## config.mk

```make
export PLATFORM = asap7
export DESIGN_NAME = iob_axi2ibex_mem
export DESIGN_NICKNAME = d
export VERILOG_FILES = /design/src/rtl/iob_axi2ibex_mem_pkg.sv /design/src/rtl/iob_axi_burst_addr.sv /design/src/rtl/iob_axi2ibex_mem.sv
export SDC_FILE = /design/constraint.sdc
export NUM_CORES = 1
export LEC_CHECK = 0
export ABC_AREA = 1
export BUFFER_PORTS_ARGS = -buffer_cell BUFx4_ASAP7_75t_R
export CAP_MARGIN = 5
export CORE_MARGIN = 1.2
export CORE_UTILIZATION = 45
export CORNER = WC
export CTS_CLUSTER_SIZE = 25
export DETAILED_ROUTE_END_ITERATION = 8
export GPL_ROUTABILITY_DRIVEN = 0
export PLACE_DENSITY_LB_ADDON = 0.1
export SLEW_MARGIN = 20
export SYNTH_ARGS = -nofsm -noshare
export SYNTH_HDL_FRONTEND = slang
export SYNTH_SLANG_ARGS = --single-unit
```

## constraint.sdc

```tcl
# times in ps, capacitances in fF
create_clock -name clk_i -period 1120 [get_ports clk_i]
set_clock_uncertainty 15 [all_clocks]
set_input_delay 168 -clock clk_i [delete_from_list [all_inputs] [get_ports clk_i]]
set_output_delay 168 -clock clk_i [all_outputs]
set_load 1 [all_outputs]
```

## src/rtl/iob_axi2ibex_mem_pkg.sv

```systemverilog
// Shared types and encodings for the AXI4 to Ibex memory-port bridge.
package iob_axi2ibex_mem_pkg;

  typedef enum logic [2:0] {
    S_IDLE,
    S_WR_DATA,
    S_WR_REQ,
    S_WR_WAIT,
    S_WR_RESP,
    S_RD_REQ,
    S_RD_WAIT,
    S_RD_RESP
  } state_t;

  localparam logic [1:0] BURST_FIXED = 2'b00;
  localparam logic [1:0] BURST_INCR  = 2'b01;

  localparam logic [1:0] RESP_OKAY   = 2'b00;
  localparam logic [1:0] RESP_SLVERR = 2'b10;

endpackage

```

## src/rtl/iob_axi_burst_addr.sv

```systemverilog
// Next beat address: FIXED bursts stay put, every other burst type steps one word.
module iob_axi_burst_addr
  import iob_axi2ibex_mem_pkg::*;
#(
  parameter int ADDR_W = 32
) (
  input  logic [ADDR_W-1:0] addr,
  input  logic [1:0]        burst,
  output logic [ADDR_W-1:0] next_addr
);

  // WRAP and the reserved encoding are treated as INCR; the add wraps naturally.
  assign next_addr = (burst == BURST_FIXED) ? addr : addr + ADDR_W'(4);

endmodule

```

## src/rtl/iob_axi2ibex_mem.sv

```systemverilog
// AXI4 subordinate that splits read/write bursts into single-beat Ibex memory-port accesses.
module iob_axi2ibex_mem
  import iob_axi2ibex_mem_pkg::*;
#(
  parameter int AXI_ID_W   = 1,
  parameter int AXI_ADDR_W = 32,
  parameter int AXI_DATA_W = 32,
  parameter int AXI_LEN_W  = 8
) (
  input  logic                    clk_i,
  input  logic                    cke_i,
  input  logic                    arst_i,

  input  logic                    axi_awvalid_i,
  output logic                    axi_awready_o,
  input  logic [AXI_ADDR_W-1:0]   axi_awaddr_i,
  input  logic [AXI_ID_W-1:0]     axi_awid_i,
  input  logic [AXI_LEN_W-1:0]    axi_awlen_i,
  input  logic [1:0]              axi_awburst_i,

  input  logic                    axi_wvalid_i,
  output logic                    axi_wready_o,
  input  logic [AXI_DATA_W-1:0]   axi_wdata_i,
  input  logic [AXI_DATA_W/8-1:0] axi_wstrb_i,
  input  logic                    axi_wlast_i,

  output logic                    axi_bvalid_o,
  input  logic                    axi_bready_i,
  output logic [1:0]              axi_bresp_o,
  output logic [AXI_ID_W-1:0]     axi_bid_o,

  input  logic                    axi_arvalid_i,
  output logic                    axi_arready_o,
  input  logic [AXI_ADDR_W-1:0]   axi_araddr_i,
  input  logic [AXI_ID_W-1:0]     axi_arid_i,
  input  logic [AXI_LEN_W-1:0]    axi_arlen_i,
  input  logic [1:0]              axi_arburst_i,

  output logic                    axi_rvalid_o,
  input  logic                    axi_rready_i,
  output logic [AXI_DATA_W-1:0]   axi_rdata_o,
  output logic [1:0]              axi_rresp_o,
  output logic [AXI_ID_W-1:0]     axi_rid_o,
  output logic                    axi_rlast_o,

  output logic                    mem_req_o,
  output logic                    mem_we_o,
  output logic [AXI_DATA_W/8-1:0] mem_be_o,
  output logic [AXI_ADDR_W-3:0]   mem_addr_o,
  output logic [AXI_DATA_W-1:0]   mem_wdata_o,
  input  logic                    mem_gnt_i,
  input  logic                    mem_rvalid_i,
  input  logic [AXI_DATA_W-1:0]   mem_rdata_i,
  input  logic                    mem_err_i
);

  localparam int STRB_W = AXI_DATA_W / 8;

  state_t                  state, state_next;
  logic [AXI_ID_W-1:0]     id_r;
  logic [AXI_ADDR_W-1:0]   addr_r;
  logic [AXI_ADDR_W-1:0]   addr_next;
  logic [AXI_LEN_W-1:0]    len_r;
  logic [AXI_LEN_W-1:0]    beat_r;
  logic [1:0]              burst_r;
  logic                    err_r;
  logic                    prio_wr;
  logic [STRB_W-1:0]       be_r;
  logic [AXI_DATA_W-1:0]   wdata_r;
  logic [AXI_DATA_W-1:0]   rdata_r;
  logic [1:0]              rresp_r;
  logic                    rlast_r;
  logic                    last_beat;
  logic                    unused_ok;

  assign last_beat = (beat_r == len_r);
  assign unused_ok = ^{axi_wlast_i, addr_r[1:0]};

  iob_axi_burst_addr #(.ADDR_W(AXI_ADDR_W)) u_burst_addr (
    .addr      (addr_r),
    .burst     (burst_r),
    .next_addr (addr_next)
  );

  always_ff @(posedge clk_i) begin
    if (arst_i) begin
      state <= S_IDLE;
    end else if (cke_i) begin
      state <= state_next;
    end
  end

  always_comb begin
    state_next    = state;
    axi_awready_o = 1'b0;
    axi_arready_o = 1'b0;
    axi_wready_o  = 1'b0;
    axi_bvalid_o  = 1'b0;
    axi_rvalid_o  = 1'b0;
    mem_req_o     = 1'b0;
    mem_we_o      = 1'b0;
    case (state)
      S_IDLE: begin
        // prio_wr means the write channel wins a tie; it flips after each grant.
        if (axi_awvalid_i && (!axi_arvalid_i || prio_wr)) begin
          axi_awready_o = 1'b1;
          state_next    = S_WR_DATA;
        end else if (axi_arvalid_i) begin
          axi_arready_o = 1'b1;
          state_next    = S_RD_REQ;
        end
      end
      S_WR_DATA: begin
        axi_wready_o = 1'b1;
        if (axi_wvalid_i) state_next = S_WR_REQ;
      end
      S_WR_REQ: begin
        mem_req_o = 1'b1;
        mem_we_o  = 1'b1;
        if (mem_gnt_i) state_next = S_WR_WAIT;
      end
      S_WR_WAIT: begin
        if (mem_rvalid_i) state_next = last_beat ? S_WR_RESP : S_WR_DATA;
      end
      S_WR_RESP: begin
        axi_bvalid_o = 1'b1;
        if (axi_bready_i) state_next = S_IDLE;
      end
      S_RD_REQ: begin
        mem_req_o = 1'b1;
        if (mem_gnt_i) state_next = S_RD_WAIT;
      end
      S_RD_WAIT: begin
        if (mem_rvalid_i) state_next = S_RD_RESP;
      end
      S_RD_RESP: begin
        axi_rvalid_o = 1'b1;
        if (axi_rready_i) state_next = rlast_r ? S_IDLE : S_RD_REQ;
      end
      default: state_next = S_IDLE;
    endcase
  end

  always_ff @(posedge clk_i) begin
    if (arst_i) begin
      id_r    <= '0;
      addr_r  <= '0;
      len_r   <= '0;
      beat_r  <= '0;
      burst_r <= BURST_FIXED;
      err_r   <= 1'b0;
      prio_wr <= 1'b1;
      be_r    <= '0;
      wdata_r <= '0;
      rdata_r <= '0;
      rresp_r <= RESP_OKAY;
      rlast_r <= 1'b0;
    end else if (cke_i) begin
      case (state)
        S_IDLE: begin
          if (axi_awvalid_i && axi_awready_o) begin
            id_r    <= axi_awid_i;
            addr_r  <= axi_awaddr_i;
            len_r   <= axi_awlen_i;
            burst_r <= axi_awburst_i;
            beat_r  <= '0;
            err_r   <= 1'b0;
            prio_wr <= 1'b0;
          end else if (axi_arvalid_i && axi_arready_o) begin
            id_r    <= axi_arid_i;
            addr_r  <= axi_araddr_i;
            len_r   <= axi_arlen_i;
            burst_r <= axi_arburst_i;
            beat_r  <= '0;
            err_r   <= 1'b0;
            prio_wr <= 1'b1;
            be_r    <= '1;
          end
        end
        S_WR_DATA: begin
          if (axi_wvalid_i) begin
            wdata_r <= axi_wdata_i;
            be_r    <= axi_wstrb_i;
          end
        end
        S_WR_WAIT: begin
          if (mem_rvalid_i) begin
            err_r <= err_r | mem_err_i;
            if (!last_beat) begin
              beat_r <= beat_r + AXI_LEN_W'(1);
              addr_r <= addr_next;
            end
          end
        end
        S_RD_WAIT: begin
          if (mem_rvalid_i) begin
            rdata_r <= mem_rdata_i;
            rresp_r <= mem_err_i ? RESP_SLVERR : RESP_OKAY;
            rlast_r <= last_beat;
          end
        end
        S_RD_RESP: begin
          // Reads always use all byte lanes, so be_r is reasserted for each new beat.
          if (axi_rready_i && !rlast_r) begin
            beat_r <= beat_r + AXI_LEN_W'(1);
            addr_r <= addr_next;
            be_r   <= '1;
          end
        end
        default: ;
      endcase
    end
  end

  assign axi_bresp_o = err_r ? RESP_SLVERR : RESP_OKAY;
  assign axi_bid_o   = id_r;
  assign axi_rdata_o = rdata_r;
  assign axi_rresp_o = rresp_r;
  assign axi_rid_o   = id_r;
  assign axi_rlast_o = rlast_r;
  assign mem_be_o    = be_r;
  assign mem_addr_o  = addr_r[AXI_ADDR_W-1:2];
  assign mem_wdata_o = wdata_r;

endmodule

```

# After elaboration in Yosys (flattened, before gate mapping)
# Index checks and enable logic that the tools add are counted.
[totals]
register_bits = 127
latch_bits = 0
mem_bits_rw = 0
rom_bits = 0
out_inout_bits = 112
word_cells = 112
memories = 0
[op_classes]
n_addsub = 2
mul = 0
div = 0
magnitude_cmp = 0
eq_ne = 21
shifts = 0
mux = 54
n_bitwise = 1
reduce_logical = 21
[op_table]
columns = ["operator", "n"]
rows = [
  ["32-bit 2-to-1 mux", 6],
  ["32-bit one-hot mux with 3 select lines", 1],
  ["8-bit 2-to-1 mux", 7],
  ["3-bit 2-to-1 mux", 11],
  ["32-bit by 3-bit adder with 32-bit output, second input constant", 1],
  ["3-bit one-hot mux with 8 select lines", 1],
  ["8-bit one-hot mux with 3 select lines", 1],
  ["2-bit != test, second input constant", 11],
  ["1-bit 2-to-1 mux", 17],
  ["4-bit 2-to-1 mux", 4],
  ["3-bit equality test, second input constant", 4],
  ["4-bit one-hot mux with 3 select lines", 1],
  ["6-bit AND reduction", 2],
  ["3-bit AND reduction", 3],
  ["9-bit AND reduction", 1],
  ["8-bit by 1-bit adder with 8-bit output, second input constant", 1],
  ["8-bit equality test", 1],
  ["2-bit 2-to-1 mux", 4],
  ["3-bit by 2-bit equality test with 1-bit output, second input constant", 2],
  ["3-bit != test, second input constant", 2],
  ["3-bit nonzero test", 2],
  ["1-bit logical AND", 4],
  ["4-bit AND reduction", 1],
  ["2-bit nonzero test", 2],
  ["8 further kinds", 9],
]

# Longest topological paths before layout
# Gate-level depths: netlist of run 1.
[logic_depth]
ltp_word = 9
mapped_depth = 10

# By module
# Synthesis of run 1 repeated with hierarchy kept, for this count alone.
[hier_totals]
cells_unflattened = 1194
hier_area_um2 = 136.542
[modules_own_cells]
columns = ["module", "n_inst", "cells_per_inst", "area_each_um2"]
rows = [
  ["iob_axi2ibex_mem", 1, 1006, 116.888],
  ["iob_axi_burst_addr", 1, 188, 19.654],
]

# Worst setup path after synthesis of run 1
# Ideal clock, no wire load.
[synth_path]
path_type = "input to output"
start = "input axi_arvalid_i"
end = "output axi_awready_o"
arrival_time_ps = 372.8
required_ps = 937.0
slack_ps = 564.2
stages = 5
cell_sequence = "INVx2 -> OAI21x1 -> NOR2x2 -> BUFx3 -> BUFx3"
[synth_via]
elab_chain_len = 5
[synth_rtl]
columns = ["element", "line", "rtl"]
rows = [
  ["from (decl)", "iob_axi2ibex_mem.sv:32", "input logic axi_arvalid_i,"],
  ["1-bit zero test", "iob_axi2ibex_mem.sv:105", "if (axi_awvalid_i && (!axi_arvalid_i || prio_wr)) begin"],
  ["1-bit logical OR", "iob_axi2ibex_mem.sv:105", ""],
  ["1-bit logical AND", "iob_axi2ibex_mem.sv:105", ""],
  ["1-bit 2-to-1 mux", "iob_axi2ibex_mem.sv:105", ""],
  ["1-bit 2-to-1 mux", "iob_axi2ibex_mem.sv:102", "case (state)"],
  ["to (decl)", "iob_axi2ibex_mem.sv:15", "output logic axi_awready_o,"],
]
# Every way passes these cells.

# Final worst setup path of run 1
[layout_path]
start = "register state[0]"
end = "output axi_awready_o"
[layout_via]
elab_chain_len = 2
[layout_rtl]
columns = ["element", "line", "rtl"]
rows = [
  ["from (decl)", "iob_axi2ibex_mem.sv:59", "state_t state, state_next;"],
  ["from (signal assigned)", "iob_axi2ibex_mem.sv:89", "state <= state_next;"],
  ["3-bit zero test", "iob_axi2ibex_mem.sv:102", ""],
  ["1-bit 2-to-1 mux", "iob_axi2ibex_mem.sv:102", ""],
]
# Every way passes these cells.

==> results.sh, run 1 <==
export IMPL_wirelength_mm=2.68
export IMPL_ir_worst_vdd_uv=956
export IMPL_vias_per_cell=6.51
export IMPL_cp_startpoint="state[0]$_SDFFE_PP0P_"
export IMPL_relSlewSlack_pct=28.8
export IMPL_worst_hold_startpoint="mem_be_o[1]$_SDFFE_PP0P_"
export IMPL_drc=0
export IMPL_slew_viol_final=0
export IMPL_rsz0062_at_grt="no"
export IMPL_syn_cell_area_sq_um=114
export IMPL_fp_dieH_um=18.3
export IMPL_antenna_cells=0
export IMPL_ys_ff_latch=124
export IMPL_synth_top_cell_area_share_pct=31.8
export IMPL_hold_buffers=0
export IMPL_critical_path_class="reg -> out"
export IMPL_wl_per_cell_um=2.05
export IMPL_cts_buffers_inserted=17
export IMPL_maxCapViolations=0
export IMPL_p_per_area_nw_per_um2=2500
export IMPL_io_pins=278
export IMPL_fmax_mhz=1230
export IMPL_final_common_cell="BUFx4"
export IMPL_route_vias_total=8478
export IMPL_tns_ps=0
export IMPL_cp_max_fo=29
export IMPL_n_fill_cell=1383
export IMPL_cts_buffer_depth=2
export IMPL_period_needed_ps=812
export IMPL_drt_iter0_drc=182
export IMPL_async_flop_share_pct=0
export IMPL_grtUsageTotal_pct=9.62
export IMPL_first_global_vias=8233
export IMPL_coreArea_sq_um=248
export IMPL_setup_viol=0
export IMPL_die_w_um=18.3
export IMPL_synth_warnings=1
export IMPL_fin_util_pct=57.9
export IMPL_hold_violations=0
export IMPL_finalPower_uw=358
export IMPL_outcome="complete, no violations"
export IMPL_synth_ff_type="DFFHQNx1"
export IMPL_hp_class="reg -> reg"
export IMPL_worst_slack_ps=308
export IMPL_worst_pin_slew_ps=228
export IMPL_die_area_sq_um=335
export IMPL_multi_input_area_sq_um=61.2
export IMPL_crit_family="buffers and inverters"
export IMPL_ys_types=38
export IMPL_critPathBufInv=2
export IMPL_htree_levels=4
export IMPL_crit_path_top_delay_cell="DFFHQNx1"
export IMPL_yosysTopAreaCell="DFFHQNx1"
export IMPL_final_cell_mix="BUFx4 (271), INVx1 (157), DFFHQNx1 (124)"
export IMPL_drt_pass1_iterations=4
export IMPL_critPathMaxStageDelay_ps=152
export IMPL_syn_inst=979
export IMPL_hold_slack_ps=64.3
export IMPL_area_delta_synth_final_pct=26.1
export IMPL_pre_cts_ws_ps=326
export IMPL_yosysSeqAreaShare_pct=31.8
export IMPL_clkSinkCount=124
export IMPL_r2r_setup_slack_ps=330
export IMPL_globalRoute_totalOverflow=0
export IMPL_clk_latency_ps=123
export IMPL_worstPathArrival_ps=629
export IMPL_end_kind="primary output"
export IMPL_clkTransAtPathRegs_ps=23
export IMPL_synth_area_top_cells="DFFHQNx1 (32%), OA21x2 (11%), NAND2x1 (7.3%), INVx1 (6.2%), AOI21x1 (5.6%)"
export IMPL_fin_crit_sh_pct=72.5
export IMPL_grt_max_degree=69
export IMPL_worstPathCellList="NAND3x2, NOR2x2, BUFx2, BUFx4"
export IMPL_cts_resized_gates=0
export IMPL_root_buffer="BUFx4"
export IMPL_crit_reg2reg_launch="state[0]$_SDFFE_PP0P_"
export IMPL_num_rows=58
export IMPL_grt_pass1_wl_mm=4.19
export IMPL_power_leakage_nw=2060
export IMPL_syn_area_per_cell_sq_um=0.116
export IMPL_drive_above_1_share_pct=45.2
export IMPL_ant_nets=0
export IMPL_seq_area_sq_um=36.2
export IMPL_initial_core_util_pct=45.9
export IMPL_nNetsFinal=1340
export IMPL_dpl_hpwl_mm=2.03
export IMPL_start_kind="register"
export IMPL_numPortBuffers=270
export IMPL_postCtsSetupBuffers=0
export IMPL_cts_tree="built"
export IMPL_worst_ep_required_time_ps=937
## stage by stage
step	cell area, sq um	cells
floorplan	114	980
global placement	136	1269
detailed placement	136	1269
CTS	143	1301
global route	143	1303
finish	143	1303
## final timing paths
check	end	cells after the start
max	axi_awready_o	4
min	mem_be_o[1]$_SDFFE_PP0P_	1
max reg2reg	addr_r[30]$_SDFFE_PP0P_	8
min reg2reg	mem_be_o[1]$_SDFFE_PP0P_	1
## flip-flops by register name, summed over array words and instances (netlist names), 2 cells and up
| name | count |
|---|---|
| mem_be_o | 4 |
| state | 3 |
| burst_r | 2 |
| beat_r | 8 |
| addr_r | 30 |
| mem_wdata_o | 32 |
| axi_rdata_o | 32 |
| len_r | 8 |
## cell type report
cell class | count | area share [%]
flip-flops and latches | 124 | 25.2
clock buffers | 19 | 2.74
inverters | 168 | 5.28
tie cells | 2 | 0.0610
repair buffers | 278 | 19.9
multi-input cells | 583 | 42.7
clock inverters | 13 | 1.73
well taps | 116 | 2.36
## report_power, final
group          leakage [nW]  internal (mW)  switching [mW]  total, mW
Sequential              323          0.120         0.00990      0.130
Combinational          1630         0.0572          0.0530      0.112
Clock                   107         0.0641          0.0523      0.117
Total                  2060          0.241           0.115      0.358
## synthesized netlist by cell type, types with 6 or more instances
| master | number |
|---|---|
| AND2x2 | 21 |
| AND3x1 | 16 |
| AO21x1 | 59 |
| AOI21x1 | 55 |
| BUFx2 | 79 |
| BUFx3 | 17 |
| DFFHQNx1 | 124 |
| INVx1 | 160 |
| INVx2 | 6 |
| NAND2x1 | 95 |
| NAND3x1 | 10 |
| NOR2x1 | 65 |
| OA211x2 | 44 |
| OA21x2 | 118 |
| OAI21x1 | 48 |
| OR3x1 | 9 |
| XOR2x2 | 16 |
## logic make-up after synthesis
family | count (synthesis) | synth area share (%)
xor+xnor | 17 | 2.40
simple gates | 235 | 20.3
buf+inv | 271 | 14.3
compound gates | 331 | 31.2
other cells | 1 | 0.0385
flops | 124 | 31.8
## layer usage
metal / GRT usage [%] / vias up / wire length [um]
M1: - / 3490 / -
M2: 20.0 / 4363 / 995
M4: 6.63 / 156 / 358
M6: 0 / 0 / 0
M5: 3.74 / 0 / 158
M7: 0 / - / 0
M3: 17.3 / 469 / 1160
(Power assumes the default switching activity.)
==> run 2: changes to the inputs <==
Clock period 1120 ps to 660 ps, I/O delays scaled along.
==> run 2 against run 1 <==
Against the previous run: total power up 77%; core utilization up 1.5 points; final area up 2.5%; register-to-register slack worse by 240 ps; routed wire length up 0.90%; die area unchanged; cell count up 2.8%; count of clock-buffer cells in the layout up 2; sequential power up 68%; largest cell class unchanged.
==> results.sh, run 2 (synthesis results as in run 1) <==
export IMPL_fin_util_pct=59.3
export IMPL_first_global_vias=8242
export IMPL_drt_iter0_drc=139
export IMPL_cp_max_fo=41
export IMPL_start_kind="register"
export IMPL_cts_buffers_inserted=17
export IMPL_root_buffer="BUFx4"
export IMPL_io_pins=278
export IMPL_maxCapViolations=0
export IMPL_die_area_sq_um=335
export IMPL_worstPathCellList="NAND3x2, NOR2x2, BUFx4, BUFx4"
export IMPL_antenna_cells=0
export IMPL_slew_viol_final=0
export IMPL_setup_viol=0
export IMPL_rsz0062_at_grt="no"
export IMPL_end_kind="primary output"
export IMPL_crit_path_top_delay_cell="DFFHQNx2"
export IMPL_fin_crit_sh_pct=93.0
export IMPL_hp_class="in -> reg"
export IMPL_worst_pin_slew_ps=226
export IMPL_n_fill_cell=1431
export IMPL_cts_tree="built"
export IMPL_die_w_um=18.3
export IMPL_intPower_uw=435
export IMPL_worst_hold_startpoint="mem_rdata_i[10]"
export IMPL_worstPathArrival_ps=500
export IMPL_drive_above_1_share_pct=46.9
export IMPL_period_needed_ps=614
export IMPL_area_delta_synth_final_pct=29.4
export IMPL_p_seq_share_pct=34.6
export IMPL_fmax_mhz=1630
export IMPL_relSlewSlack_pct=29.4
export IMPL_drt_pass1_iterations=4
export IMPL_clk_latency_ps=124
export IMPL_critical_path_class="reg -> out"
export IMPL_nNetsFinal=1376
export IMPL_ant_nets=0
export IMPL_grt_max_degree=69
export IMPL_vias_per_cell=6.51
export IMPL_dr_wl_m3_mm=1.18
export IMPL_num_rows=58
export IMPL_hold_violations=0
export IMPL_cts_buffer_depth=2
export IMPL_use_m3_pct=16.9
export IMPL_final_cell_mix="BUFx4 (272), INVx1 (158), DFFHQNx1 (122)"
export IMPL_grtUsageTotal_pct=9.63
export IMPL_tns_ps=0
export IMPL_htree_levels=4
export IMPL_switching_share_pct=31.1
export IMPL_p_per_area_nw_per_um2=4310
export IMPL_gr_usage_m4_pct=5.95
export IMPL_m2_usage_pct=20.4
export IMPL_clkTransAtPathRegs_ps=25
export IMPL_clkSinkCount=124
export IMPL_cp_common_cell="BUFx4"
export IMPL_wirelength_mm=2.70
export IMPL_globalRoute_totalOverflow=0
export IMPL_route_vias_total=8719
export IMPL_r2r_setup_slack_ps=94
export IMPL_clockPowerShare_pct=34.5
export IMPL_cp_startpoint="state[2]$_SDFFE_PP0P_"
export IMPL_grt_busiest_layer="M2"
export IMPL_drc=0
export IMPL_crit_reg2reg_launch="state[1]$_SDFFE_PP0P_"
export IMPL_critPathMaxStageDelay_ps=136
export IMPL_final_common_cell="BUFx4"
export IMPL_grt_pass1_wl_mm=4.19
export IMPL_numPortBuffers=270
export IMPL_p_sw_uw=197
export IMPL_routed_wl_m4_um=342
export IMPL_dpl_hpwl_mm=2.06
export IMPL_initial_core_util_pct=45.9
export IMPL_power_leakage_nw=2130
export IMPL_ir_worst_vdd_uv=1760
export IMPL_p_comb_share_pct=30.9
export IMPL_wl_m2_mm=1.00
export IMPL_fp_dieH_um=18.3
export IMPL_outcome="complete, no violations"
export IMPL_coreArea_sq_um=248
export IMPL_wl_per_cell_um=2.02
export IMPL_worst_ep_required_time_ps=546
==> run 2: final timing paths <==
check                                                    end  cells past startpoint
worst min-delay path            axi_rdata_o[10]$_SDFFE_PP0P_                      2
worst max-delay path                           axi_awready_o                      4
worst max register to register       addr_r[13]$_SDFFE_PP0P_                      8
worst min register to register      mem_be_o[1]$_SDFFE_PP0P_                      1
==> run 2: critical path: cells and delay by family (launching register included) <==
kind | cells | cell delay, ps
buf+inv | 2 | 158
flops | 1 | 136
simple gates | 2 | 76
==> run 2: layout make-up <==
| type | instances | area (sq um) | share of cell area [%] |
|---|---|---|---|
| Sequential cell | 124 | 36.2 | 24.6 |
| Tap cell | 116 | 3.38 | 2.30 |
| Inverter | 168 | 7.55 | 5.14 |
| Timing Repair Buffer | 314 | 31.3 | 21.3 |
| Clock buffer | 21 | 4.75 | 3.23 |
| Clock inverter | 11 | 2.46 | 1.68 |
| Multi-Input combinational cell | 583 | 61.2 | 41.7 |
| Tie cell | 2 | 0.0875 | 0.0595 |
==> run 2: stage by stage <==
stage	total power, mW	std cells	hold WS [ps]	setup slack [ps]	cell area (sq um)
after floorplan	0.372	980	60.6	212	114
after global placement	0.418	1278	62.6	94.2	137
after detailed placement	0.419	1281	63.5	88.8	138
after CTS	0.634	1313	1.55	11.5	145
after global routing	0.654	1339	0.168	26.1	147
final	0.634	1339	7.13	46.4	147
==> run 2: repair_timing <==
action | 4_1_cts | 5_1_grt
pin swaps | 0 | 1
gates cloned | 0 | 0
gates resized for setup | 2 | 1
endpoints found under the setup margin | 1 | 1
setup buffers | 0 | 2
endpoints found under the hold margin | 0 | 24
hold buffers | 0 | 24
==> run 2: per-layer routing <==
layer	vias to the layer above	part of all wire (%)
M1	3562	-
M2	4488	37
M3	499	44
M4	170	13
M5	0	6.7
M6	0	0
M7	-	0
==> run 2: power by group through the flow <==
| stage | clock network (mW) | registers, mW | logic [mW] |
|---|---|---|---|
| 2_1_floorplan | 0 | 0.222 | 0.151 |
| 3_3_place_gp | 0 | 0.226 | 0.193 |
| 3_5_place_dp | 0 | 0.225 | 0.194 |
| 4_1_cts | 0.221 | 0.220 | 0.194 |
| 5_1_grt | 0.227 | 0.221 | 0.206 |
| 6_report | 0.219 | 0.219 | 0.196 |
==> run 3: changes to the inputs <==
Settings changed: REMOVE_ABC_BUFFERS set to 1.
==> run 3 against run 2 <==
Against the previous run: via count decreased by 2.2%; cell count decreased by 1.0%; register-to-register slack improved by 9 ps; non-clock buffer count decreased by 13; sequential cell count unchanged; global-route usage decreased by 0.32 points; sequential share of layout area increased by 0.28 points; combinational power about the same; total power increased by 0.52%; final area decreased by 1.2%; sequential power about the same; setup slack got worse by 21 ps.
==> results.sh, run 3 (synthesis results as in run 1) <==
export IMPL_wl_per_cell_um=1.96
export IMPL_fmax_mhz=1570
export IMPL_ir_worst_vdd_uv=2310
export IMPL_pre_cts_ws_ps=93.1
export IMPL_drt_iter0_drc=180
export IMPL_critPathMaxStageDelay_ps=132
export IMPL_drt_pass1_iterations=4
export IMPL_worst_pin_slew_ps=231
export IMPL_hp_class="in -> reg"
export IMPL_power_leakage_nw=2110
export IMPL_grt_pass1_wl_mm=4.08
export IMPL_die_w_um=18.3
export IMPL_globalRoute_totalOverflow=0
export IMPL_critPathBufInv=2
export IMPL_cts_buffers_inserted=17
export IMPL_relSlewSlack_pct=27.7
export IMPL_grtUsageTotal_pct=9.31
export IMPL_clkSinkCount=124
export IMPL_slew_viol_final=0
export IMPL_vias_per_cell=6.44
export IMPL_start_kind="register"
export IMPL_worstPathArrival_ps=521
export IMPL_grt_max_degree=69
export IMPL_crit_family="buffers and inverters"
export IMPL_root_buffer="BUFx4"
export IMPL_drive_above_1_share_pct=46.2
export IMPL_final_common_cell="BUFx4"
export IMPL_finalPower_uw=637
export IMPL_num_rows=58
export IMPL_ant_nets=0
export IMPL_area_delta_synth_final_pct=27.9
export IMPL_dpl_hpwl_mm=1.98
export IMPL_route_vias_total=8531
export IMPL_rsz0062_at_grt="no"
export IMPL_io_pins=278
export IMPL_clkTransAtPathRegs_ps=23
export IMPL_period_needed_ps=635
export IMPL_maxCapViolations=0
export IMPL_setup_viol=0
export IMPL_final_cell_mix="BUFx4 (271), INVx1 (158), DFFHQNx1 (123)"
export IMPL_cp_max_fo=41
export IMPL_initial_core_util_pct=45.9
export IMPL_crit_path_top_delay_cell="DFFHQNx2"
export IMPL_outcome="complete, no violations"
export IMPL_cts_buffer_depth=2
export IMPL_coreArea_sq_um=248
export IMPL_cts_tree="built"
export IMPL_fp_dieH_um=18.3
export IMPL_hold_violations=0
export IMPL_fin_util_pct=58.7
export IMPL_wirelength_mm=2.60
export IMPL_antenna_cells=0
export IMPL_die_area_sq_um=335
export IMPL_htree_levels=4
export IMPL_post_dp_cell_area_sq_um=137
export IMPL_fin_area_sq_um=145
export IMPL_critical_path_class="reg -> out"
export IMPL_clk_latency_ps=128
export IMPL_drc=0
export IMPL_tns_ps=0
export IMPL_worst_ep_required_time_ps=546
export IMPL_fin_crit_sh_pct=96.2
export IMPL_nNetsFinal=1363
export IMPL_numPortBuffers=270
export IMPL_worstPathCellList="NAND3x2, NOR2x2, BUFx3, BUFx4"
export IMPL_p_per_area_nw_per_um2=4390
export IMPL_worst_slack_ps=24.9
export IMPL_first_global_vias=8186
export IMPL_end_kind="primary output"
-- run 3: cell type report --
type | instances | area [sq um]
Fill cell | 1415 | 102
Multi-Input combinational cell | 583 | 61.2
Sequential cell | 124 | 36.2
Timing Repair Buffer | 301 | 30.0
Inverter | 168 | 7.55
Clock buffer | 22 | 5.23
Tap cell | 116 | 3.38
Clock inverter | 9 | 1.62
Tie cell | 2 | 0.0875
-- run 3: final timing paths --
check,start,endpoint,slack (ps),depth (start not counted)
hold reg to reg,mem_be_o[1]$_SDFFE_PP0P_,mem_be_o[1]$_SDFFE_PP0P_,62,1
setup / recovery,state[1]$_SDFFE_PP0P_,axi_awready_o,25,4
setup reg to reg,state[1]$_SDFFE_PP0P_,addr_r[7]$_SDFFE_PP0P_,103,8
hold / removal,mem_rdata_i[6],axi_rdata_o[6]$_SDFFE_PP0P_,7,2
-- run 3: power by group --
group | internal, mW | total (mW) | switching, mW
clock network | 0.141 | 0.224 | 0.0832
registers | 0.203 | 0.219 | 0.0150
logic | 0.100 | 0.194 | 0.0925
-- run 3: what timing repair did --
item / in CTS / in global routing
pin swaps: 0 / 1
hold buffers: 0 / 13
hold endpoints to repair: 0 / 21
setup buffers: 0 / 3
gates resized for setup: 1 / 0
endpoints found under the setup margin: 1 / 1
-- run 3: per-stage QoR --
| stage | std cells | hold slack (ps) |
|---|---|---|
| floorplan | 877 | 60.5 |
| global placement | 1278 | 62.8 |
| detailed placement | 1278 | 63.5 |
| CTS | 1309 | 1.80 |
| global route | 1325 | 0.206 |
| finish | 1325 | 7.34 |
-- run 3: metal layers --
metal,routed length [um],track usage [%],vias to the layer above
M7,0,0,-
M6,0,0,0
M5,157,3.78,0
M4,238,4.41,155
M3,1170,17.2,420
M2,1030,20.5,4421
M1,-,-,3535
